[src/rtl/mem_responder.sv]
// Memory-side responder: arbitrates I/D cache requests (D priority, I anti-starvation),
// runs one RAM transaction per grant and answers with a single-cycle wait-low response.
module mem_responder #(
   parameter int unsigned TIMEOUT  = 255,
   parameter logic [31:0] ERR_WORD = 32'hBAD1BAD1
) (
   input  logic        CLK,
   input  logic        RST,
   input  logic        iREN,
   input  logic [31:0] iaddr,
   output logic [31:0] iload,
   output logic        iwait,
   input  logic        dREN,
   input  logic        dWEN,
   input  logic [31:0] daddr,
   input  logic [31:0] dstore,
   output logic [31:0] dload,
   output logic        dwait,
   output logic        ramREN,
   output logic        ramWEN,
   output logic [31:0] ramaddr,
   output logic [31:0] ramstore,
   input  logic [31:0] ramload,
   input  logic [1:0]  ramstate,
   output logic        err
);

   typedef enum logic [1:0] {IDLE, D_ACC, I_ACC, RESP} state_t;

   localparam logic [1:0] RS_ACCESS = 2'b10;
   localparam logic [1:0] RS_ERROR  = 2'b11;
   localparam logic [7:0] TO_CNT    = 8'(TIMEOUT);

   state_t      state_q, state_d;
   logic [31:0] addr_q, addr_d;
   logic [31:0] wdata_q, wdata_d;
   logic        we_q, we_d;
   logic        srv_d_q, srv_d_d;
   logic [31:0] rdata_q, rdata_d;
   logic [7:0]  cnt_q, cnt_d;
   logic [1:0]  dstreak_q, dstreak_d;
   logic        err_q, err_d;

   always_ff @(posedge CLK) begin
      if (RST) begin
         state_q   <= IDLE;
         addr_q    <= '0;
         wdata_q   <= '0;
         we_q      <= 1'b0;
         srv_d_q   <= 1'b0;
         rdata_q   <= '0;
         cnt_q     <= '0;
         dstreak_q <= '0;
         err_q     <= 1'b0;
      end else begin
         state_q   <= state_d;
         addr_q    <= addr_d;
         wdata_q   <= wdata_d;
         we_q      <= we_d;
         srv_d_q   <= srv_d_d;
         rdata_q   <= rdata_d;
         cnt_q     <= cnt_d;
         dstreak_q <= dstreak_d;
         err_q     <= err_d;
      end
   end

   always_comb begin
      state_d   = state_q;
      addr_d    = addr_q;
      wdata_d   = wdata_q;
      we_d      = we_q;
      srv_d_d   = srv_d_q;
      rdata_d   = rdata_q;
      cnt_d     = cnt_q;
      dstreak_d = dstreak_q;
      err_d     = err_q;
      case (state_q)
         IDLE: begin
            // D wins unless I has already waited through two consecutive D grants
            if ((dREN || dWEN) && (!iREN || dstreak_q < 2'd2)) begin
               state_d   = D_ACC;
               addr_d    = daddr;
               wdata_d   = dstore;
               we_d      = dWEN;
               srv_d_d   = 1'b1;
               cnt_d     = '0;
               dstreak_d = !iREN ? 2'd0 : (dstreak_q == 2'd2) ? 2'd2 : dstreak_q + 2'd1;
            end else if (iREN) begin
               state_d   = I_ACC;
               addr_d    = iaddr;
               wdata_d   = '0;
               we_d      = 1'b0;
               srv_d_d   = 1'b0;
               cnt_d     = '0;
               dstreak_d = 2'd0;
            end
         end
         D_ACC, I_ACC: begin
            if (ramstate == RS_ACCESS) begin
               rdata_d = ramload;
               state_d = RESP;
            end else if (ramstate == RS_ERROR || cnt_q == TO_CNT) begin
               rdata_d = ERR_WORD;
               err_d   = 1'b1;
               state_d = RESP;
            end else begin
               cnt_d = cnt_q + 8'd1;
            end
         end
         RESP: state_d = IDLE;
         default: state_d = IDLE;
      endcase
   end

   always_comb begin
      ramREN   = 1'b0;
      ramWEN   = 1'b0;
      ramaddr  = '0;
      ramstore = '0;
      iwait    = 1'b1;
      dwait    = 1'b1;
      iload    = '0;
      dload    = '0;
      case (state_q)
         D_ACC: begin
            ramREN   = !we_q;
            ramWEN   = we_q;
            ramaddr  = addr_q;
            ramstore = wdata_q;
         end
         I_ACC: begin
            ramREN   = 1'b1;
            ramaddr  = addr_q;
            ramstore = wdata_q;
         end
         RESP: begin
            if (srv_d_q) begin
               dwait = 1'b0;
               dload = rdata_q;
            end else begin
               iwait = 1'b0;
               iload = rdata_q;
            end
         end
         default: ;
      endcase
      err = err_q;
   end

endmodule

[config.mk]
export PLATFORM = asap7
export DESIGN_NAME = mem_responder
export DESIGN_NICKNAME = d
export VERILOG_FILES = /design/src/rtl/mem_responder.sv
export SDC_FILE = /design/constraint.sdc
export NUM_CORES = 1
export LEC_CHECK = 0
export BUFFER_PORTS_ARGS = -buffer_cell BUFx2_ASAP7_75t_R
export CORE_MARGIN = 0.5
export CORE_UTILIZATION = 41
export CORNER = TC
export DETAILED_ROUTE_END_ITERATION = 7
export PLACE_DENSITY = 0.72
export REMOVE_ABC_BUFFERS = 1
export SYNTH_ARGS = -nofsm -noshare
export SYNTH_HDL_FRONTEND = slang
export SYNTH_SLANG_ARGS = --single-unit
[constraint.sdc]
# times in ps, capacitances in fF
create_clock -name CLK -period 230 [get_ports CLK]
set_input_delay 23 -clock CLK [delete_from_list [all_inputs] [get_ports CLK]]
set_output_delay 23 -clock CLK [all_outputs]
set_load 5 [all_outputs]
[asap7_excerpts/config.mk]
# Some lines of asap7/config.mk
# A value set with ?= is a default, which the design's own settings replace.
export DONT_USE_CELLS          = *x1p*_ASAP7* *xp*_ASAP7*
export DONT_USE_CELLS          += SDF* ICG*
export IO_PLACER_H             ?= M4
export IO_PLACER_V             ?= M5
export PLACE_DENSITY ?= 0.60
export MIN_ROUTING_LAYER       ?= M2
export MIN_CLK_ROUTING_LAYER   ?= M4
export MAX_ROUTING_LAYER       ?= M7
[asap7_excerpts/tech.lef]
# Some lines of asap7/lef/asap7_tech_1x_201209.lef
LAYER M1
  TYPE ROUTING ;
  DIRECTION VERTICAL ;
  PITCH 0.036 ;
  WIDTH 0.018 ;
END M1
LAYER M2
  TYPE ROUTING ;
  DIRECTION HORIZONTAL ;
  WIDTH 0.018 ;
  PITCH 0.045 0.036 ;
END M2
LAYER M3
  TYPE ROUTING ;
  DIRECTION VERTICAL ;
  PITCH 0.036 ;
  WIDTH 0.018 ;
END M3
LAYER M4
  TYPE ROUTING ;
  DIRECTION HORIZONTAL ;
  PITCH 0.048 ;
  WIDTH 0.024 ;
END M4
LAYER M5
  TYPE ROUTING ;
  DIRECTION VERTICAL ;
  PITCH 0.048 ;
  WIDTH 0.024 ;
END M5
LAYER M6
  TYPE ROUTING ;
  DIRECTION HORIZONTAL ;
  PITCH 0.064 ;
  WIDTH 0.032 ;
END M6
LAYER M7
  TYPE ROUTING ;
  DIRECTION VERTICAL ;
  PITCH 0.064 ;
  WIDTH 0.032 ;
  TYPE ROUTING ;
  DIRECTION VERTICAL ;
END M7
# Some lines of asap7/lef/asap7sc7p5t_28_R_1x_220121a.lef
SITE asap7sc7p5t
  CLASS CORE ;
  SIZE 0.054 BY 0.270 ;
END asap7sc7p5t
[asap7_excerpts/setRC.tcl]
# Some lines of asap7/setRC.tcl
# Resistance in kohm and capacitance in fF, per um of wire. Final timing uses extracted values instead.
set_layer_rc -layer M2 -resistance 4.62311E-02 -capacitance 1.84542E-01
set_layer_rc -layer M3 -resistance 3.63251E-02 -capacitance 1.53955E-01
set_layer_rc -layer M4 -resistance 2.03083E-02 -capacitance 1.89434E-01
set_layer_rc -layer M5 -resistance 1.93005E-02 -capacitance 1.71593E-01
set_layer_rc -layer M6 -resistance 1.18619E-02 -capacitance 1.76146E-01
set_layer_rc -layer M7 -resistance 1.25311E-02 -capacitance 1.47030E-01
set_wire_rc -signal -resistance 3.23151E-02 -capacitance 1.73323E-01
set_wire_rc -clock -resistance 5.13971E-02 -capacitance 1.44549E-01
[asap7_excerpts/cells.lib]
/* An excerpt, not the whole library; the values are those that the flow read. Cells: for some kinds
   of gate, the type with the most total area after synthesis. It also covers part of the worst
   setup path after synthesis. Delay tables are given for some arcs of that path. Where several
   tables fit an arc's edges, the slowest sets its delay; tables that set no delay on this path are
   left out. All files have the units and conditions of the first. Other cells, attributes and
   tables are omitted. */
/* asap7/lib/NLDM/asap7sc7p5t_AO_RVT_TT_nldm_211120.lib.gz */
library (asap7sc7p5t_AO_RVT_TT_nldm_211120) {
  delay_model : table_lookup;
  capacitive_load_unit (1,ff);
  leakage_power_unit : "1pW";
  time_unit : "1ps";
  voltage_unit : "1V";
  input_threshold_pct_fall : 50;
  input_threshold_pct_rise : 50;
  nom_temperature : 25;
  nom_voltage : 0.7;
  output_threshold_pct_fall : 50;
  output_threshold_pct_rise : 50;
  slew_lower_threshold_pct_fall : 10;
  slew_lower_threshold_pct_rise : 10;
  slew_upper_threshold_pct_fall : 90;
  slew_upper_threshold_pct_rise : 90;
  operating_conditions (PVT_0P7V_25C) {
    process : 1;
    temperature : 25;
    voltage : 0.7;
  }
  lu_table_template (delay_template_7x7_x1) {
    variable_1 : input_net_transition;
    variable_2 : total_output_net_capacitance;
  }
  cell (AO221x2_ASAP7_75t_R) {
    area : 0.16038;
    pin (Y) {
      direction : output;
      function : "(A1 * A2) + (B1 * B2) + (C)";
      timing () {
        related_pin : "A2";
        timing_sense : positive_unate;
        timing_type : combinational;
        when : "(A1 * !B1 * !B2 * !C)";
        cell_rise (delay_template_7x7_x1) {
          index_1 ("5, 10, 20, 40, 80, 160, 320");
          index_2 ("1.44, 2.88, 5.76, 11.52, 23.04, 46.08, 92.16");
          values ( \
            "31.2307, 35.4259, 42.3884, 54.6774, 77.893, 123.665, 214.846", \
            "32.4111, 36.6088, 43.5511, 55.8272, 79.0646, 124.831, 216.011", \
            "34.6651, 38.8477, 45.8218, 58.1025, 81.338, 127.111, 218.294", \
            "39.5176, 43.5745, 50.671, 62.8678, 86.1055, 131.861, 223.057", \
            "47.4874, 51.7965, 58.8605, 71.2128, 94.4863, 140.263, 231.462", \
            "59.5374, 63.9683, 71.2995, 83.7729, 107.114, 152.929, 244.2", \
            "76.5104, 81.4361, 89.062, 101.816, 125.144, 170.965, 262.202" \
          );
        }
      }
    }
    pin (A1) {
      direction : input;
      capacitance : 0.47135;
    }
    pin (A2) {
      direction : input;
      capacitance : 0.437134;
    }
    pin (B1) {
      direction : input;
      capacitance : 0.517559;
    }
    pin (B2) {
      direction : input;
      capacitance : 0.484716;
    }
    pin (C) {
      direction : input;
      capacitance : 0.481283;
    }
  }
}
/* asap7/lib/NLDM/asap7sc7p5t_OA_RVT_TT_nldm_211120.lib.gz */
library (asap7sc7p5t_OA_RVT_TT_nldm_211120) {
  cell (OA211x2_ASAP7_75t_R) {
    area : 0.11664;
    leakage_power () {
      value : 158.446;
    }
    pin (Y) {
      direction : output;
      function : "(A1 * B * C) + (A2 * B * C)";
    }
    pin (A1) {
      direction : input;
      capacitance : 0.488092;
    }
    pin (A2) {
      direction : input;
      capacitance : 0.516908;
    }
    pin (B) {
      direction : input;
      capacitance : 0.393812;
    }
    pin (C) {
      direction : input;
      capacitance : 0.404454;
    }
  }
}
/* asap7/lib/NLDM/asap7sc7p5t_SEQ_RVT_TT_nldm_220123.lib */
library (asap7sc7p5t_SEQ_RVT_TT_nldm_220123) {
  cell (DFFHQNx1_ASAP7_75t_R) {
    area : 0.2916;
    leakage_power () {
      value : 229.737;
    }
    pin (QN) {
      direction : output;
      function : "IQN";
    }
    pin (CLK) {
      direction : input;
      capacitance : 0.474736;
    }
    pin (D) {
      direction : input;
      capacitance : 0.558822;
    }
    ff (IQN,IQNN) {
      clocked_on : "CLK";
      next_state : "!D";
    }
  }
}
/* asap7/lib/NLDM/asap7sc7p5t_SIMPLE_RVT_TT_nldm_211120.lib.gz */
library (asap7sc7p5t_SIMPLE_RVT_TT_nldm_211120) {
  lu_table_template (delay_template_7x7_x1) {
    variable_1 : input_net_transition;
    variable_2 : total_output_net_capacitance;
  }
  cell (NOR2x1_ASAP7_75t_R) {
    area : 0.08748;
    leakage_power () {
      value : 82.0628;
    }
    pin (Y) {
      direction : output;
      function : "(!A * !B)";
    }
    pin (A) {
      direction : input;
      capacitance : 1.00136;
    }
    pin (B) {
      direction : input;
      capacitance : 1.01718;
    }
  }
  cell (OR5x1_ASAP7_75t_R) {
    area : 0.11664;
    pin (Y) {
      direction : output;
      function : "(A) + (B) + (C) + (D) + (E)";
      timing () {
        related_pin : "C";
        timing_sense : positive_unate;
        timing_type : combinational;
        cell_fall (delay_template_7x7_x1) {
          index_1 ("5, 10, 20, 40, 80, 160, 320");
          index_2 ("0.72, 1.44, 2.88, 5.76, 11.52, 23.04, 46.08");
          values ( \
            "43.0348, 47.5751, 54.8242, 66.6973, 87.219, 125.387, 200.241", \
            "44.1317, 48.6544, 55.9246, 67.7961, 88.3239, 126.508, 201.35", \
            "46.1618, 50.6988, 57.9767, 69.8347, 90.3825, 128.526, 203.373", \
            "50.0224, 54.5835, 61.8386, 73.7033, 94.2386, 132.428, 207.255", \
            "56.4011, 61.1034, 68.5777, 80.5696, 101.269, 139.418, 214.275", \
            "65.8652, 70.776, 78.4537, 90.8087, 111.851, 150.493, 225.353", \
            "80.3674, 85.7189, 93.9004, 106.673, 128.13, 166.921, 242.318" \
          );
        }
      }
    }
    pin (A) {
      direction : input;
      capacitance : 0.516661;
    }
    pin (B) {
      direction : input;
      capacitance : 0.469667;
    }
    pin (C) {
      direction : input;
      capacitance : 0.468006;
    }
    pin (D) {
      direction : input;
      capacitance : 0.468636;
    }
    pin (E) {
      direction : input;
      capacitance : 0.505944;
    }
  }
}
The excerpt's cells in the synthesized netlist
instances and area
  cell                           count  area (µm²)
  DFFHQNx1                       111    32.368
  NOR2x1                         112    9.798
  OA211x2                        84     9.798
  OR5x1                          2      0.233
  AO221x2                        1      0.160
  types not in the excerpt (24)  373    31.945
  all cells                      683    84.302

Cell delays on the worst setup path before layout
No wires, ideal clock.

launch
  path type = register to register
  clock arrival at the launching flip-flop = 0.0 ps

arcs
  cell      arc        transitions   input transition (ps)  fanout  output load (fF)  cell delay (ps)  arrival at the output (ps)
  DFFHQNx1  CLK -> QN  rise -> fall  0.0                    5       3.12              58.3             58.3
  OR5x1     C -> Y     fall -> fall  36.5                   5       2.70              60.3             118.5
  OA21x2    A1 -> Y    fall -> fall  30.4                   5       5.61              39.0             157.5
  AOI211x1  A2 -> Y    fall -> rise  25.2                   6       4.38              39.1             196.6
  AO221x2   A2 -> Y    rise -> rise  65.0                   1       0.56              41.9             238.6

end of the path
  arrival time = 238.6 ps
  data required time = 209.6 ps
  setup slack = -28.9 ps

==> out/qor.yml <==
critPathRequiredTime_ps: 207
finClkSkew_ps: 4.54
die_area_um2: 235
dp.cells: 1030
crit_chain: "BUFx3, XNOR2x2, BUFx24, NOR2x2, BUFx6f"
synth_cell_types: 29
violations: "setup timing"
cts_buffer_depth: 2
multiInputGateArea_um2: 50.1
combPwrFrac: 0.378
netlist_instances: 683
cp.depth: 5
grt-ovfl-total: 0
layout_setup_ws_ps: -83.7
r2r_setup_slack_ps: -47
num_vias: 8306
startpoint_type: "flip-flop"
ant_nets: 0
vias_per_cell: 6.86
slowest_delay_ps: 64
finalCritPeriodShare: 1.36
worstMarginPinSlew_ps: 93.7
reg2reg_depth: 6
p_leak_nw: 154
p_int_w: 0.00111
synth_warnings: 1
max_freq_ghz: 3.19
synth_most_common_cell: "NOR2x1"
ios: 268
rsz0062_at_grt: "true"
synth.area.top_cells: "DFFHQNx1 38%, NOR2x1 12%, OA211x2 12%"
vdd_drop_max_v: 0.00480
cts_buffers: 9
finalMaxSlewViolations: 0
worstHoldPathCells: 3
yosys.area.top_type: "DFFHQNx1"
start_util: 0.421
cts_sinks: 111
crit_fanout: 8
clk_latency_ps: 67
whs_ps: 4.45
grt_max_degree: 71
sw_frac_of_total: 0.335
clk_pin_slew_worst_paths_ps: 31
dr.pass1.iters: 4
powerDensity_mw_per_mm2: 12100
slew_headroom: 0.707
die_height_um: 15.3
dpl.hpwl_um: 1440
power_frac_clock: 0.199
cts_tree: "built"
synth_ff_type: "DFFHQNx1"
setup_violations: 242
p_sw_w: 0.000561
crit_type: "reg2out"
status: "complete, but fails checks"
slowest_stage: "DFFHQNx1"
critPathCaptureType: "output pin"
grt_pass1_vias: 7331
core_um2: 200
place_congestion: 0.564
synth_area_per_cell_um2: 0.123
cts_max_level: 3
critPathTopFamily: "buffers and inverters"
drc_errors: 0
drive_gt1_frac: 0.651
ys_ff_latch: 111
fp.dieW_um: 15.3
path_buf_inv: 3
maxCapViolCount: 0
drt_iter0_markers: 228
nFillCells: 875
wl_per_cell_um: 2.12
synth_top_area_frac: 0.384
syn_area_um2: 84.3
clock-root-buffer: "BUFx4"
seq_area_frac_synth: 0.384
layout.cells.non_filler: 1210
finalCriticalPeriod_ps: 314
synth-async-reset-ratio: 0
nets: 1237
portBuffers: 267
hold_class: "in2reg"
drt-total-wl_um: 2560
grt_usage: 0.112
p_seq_frac: 0.423
netlist_top_cells_count: "112 x NOR2x1, 111 x DFFHQNx1, 84 x OA211x2, 69 x INVx1, 61 x BUFx2"
n_antenna_cell: 0
rows: 52
hold_viol: 0
cp.arrival_ps: 291
seqCellArea_um2: 32.4
grt_pass1_wl_um: 3430
area_delta_synth_final_pct: 64.4
[layer usage]
metal / routed length [µm] / GRT usage / share of wire
M7: 0 / 0 / 0
M6: 0 / 0 / 0
M5: 100 / 0.0361 / 0.039
M4: 313 / 0.0460 / 0.12
M3: 1290 / 0.212 / 0.50
M2: 861 / 0.257 / 0.34
[layout by cell type, fill, tap and decap left out, types with 3 or more instances in the layout]
master,n
BUFx4,10
NAND2x1,33
AO211x2,4
DFFHQNx1,111
OR3x1,5
AND2x4,13
BUFx3,45
AOI21x1,3
NOR2x1,23
NOR2x2,91
AO32x1,32
AND4x1,4
BUFx2,270
AO21x1,55
OA211x2,84
BUFx12f,6
INVx1,67
BUFx6f,148
OA21x2,4
AND2x2,25
OR4x1,19
AND3x1,8
AND5x1,17
OAI21x1,4
[stage by stage]
stage / power, W / area (µm²) / setup TNS [ps] / setup WS (ps) / util
2_1_floorplan: 0.00101 / 79.0 / -27834 / -220 / -
3_3_place_gp: 0.00115 / 107 / -356 / -12.2 / 0.534
3_5_place_dp: 0.00116 / 107 / -546 / -17.2 / 0.534
4_1_cts: 0.00158 / 125 / -12131 / -78.0 / 0.626
5_1_grt: 0.00172 / 139 / -16213 / -96.0 / 0.693
6_report: 0.00167 / 139 / -13311 / -83.7 / 0.693
[worst paths after layout]
path	from	endpoint
worst max register to register	state_q[1]	rdata_q[0]
worst max-delay path	state_q[1]	ramaddr[22]
worst min register to register	err	err
worst min-delay path	ramload[22]	rdata_q[22]
[worst register-to-register path: stages, from the launching register on]
cell,delay (ps)
DFFHQNx1,64
BUFx3,26
XNOR2x2,53
BUFx3,31
BUFx12f,23
OR4x1,43
OA211x2,36
[area by class of cell]
type | count | area share
clock inverters | 4 | 0.00316
flip-flops and latches | 111 | 0.234
inverters | 69 | 0.0222
well taps | 104 | 0.0219
clock buffers | 11 | 0.0106
repair buffers | 474 | 0.347
multi-input cells | 437 | 0.361
[registers in the layout (all words and copies together), names as in the netlist]
name       flops
state_q        2
we_q           1
rdata_q       32
err            1
cnt_q          8
addr_q        32
srv_d_q        1
wdata_q       32
dstreak_q      2
[what timing repair did]
| action | 4_1_cts | 5_1_grt |
|---|---|---|
| hold buffers | 100 | 31 |
| gates resized for setup | 278 | 251 |
| gates cloned | 12 | 10 |
| setup buffers | 8 | 5 |
| endpoints found under the setup margin | 228 | 242 |
| pin swaps | 6 | 11 |
| hold endpoints to repair | 68 | 31 |
[power by group through the flow]
| stage | clock (W) | sequential, W | combinational, W |
|---|---|---|---|
| 2_1_floorplan | 0 | 0.000712 | 0.000296 |
| 3_3_place_gp | 0 | 0.000715 | 0.000440 |
| 3_5_place_dp | 0 | 0.000715 | 0.000442 |
| 4_1_cts | 0.000337 | 0.000695 | 0.000551 |
| 5_1_grt | 0.000351 | 0.000711 | 0.000653 |
| 6_report | 0.000334 | 0.000708 | 0.000631 |
[cells by family (layout without fill, tap and decap cells)]
kind of cell,Yosys count,count (layout),share of synthesized area
simple gates,243,245,0.264
flops,111,111,0.384
buf+inv,138,558,0.0982
xor+xnor,2,2,0.00380
compound gates,189,190,0.250
No activity file was read; power rests on OpenSTA's default activity.
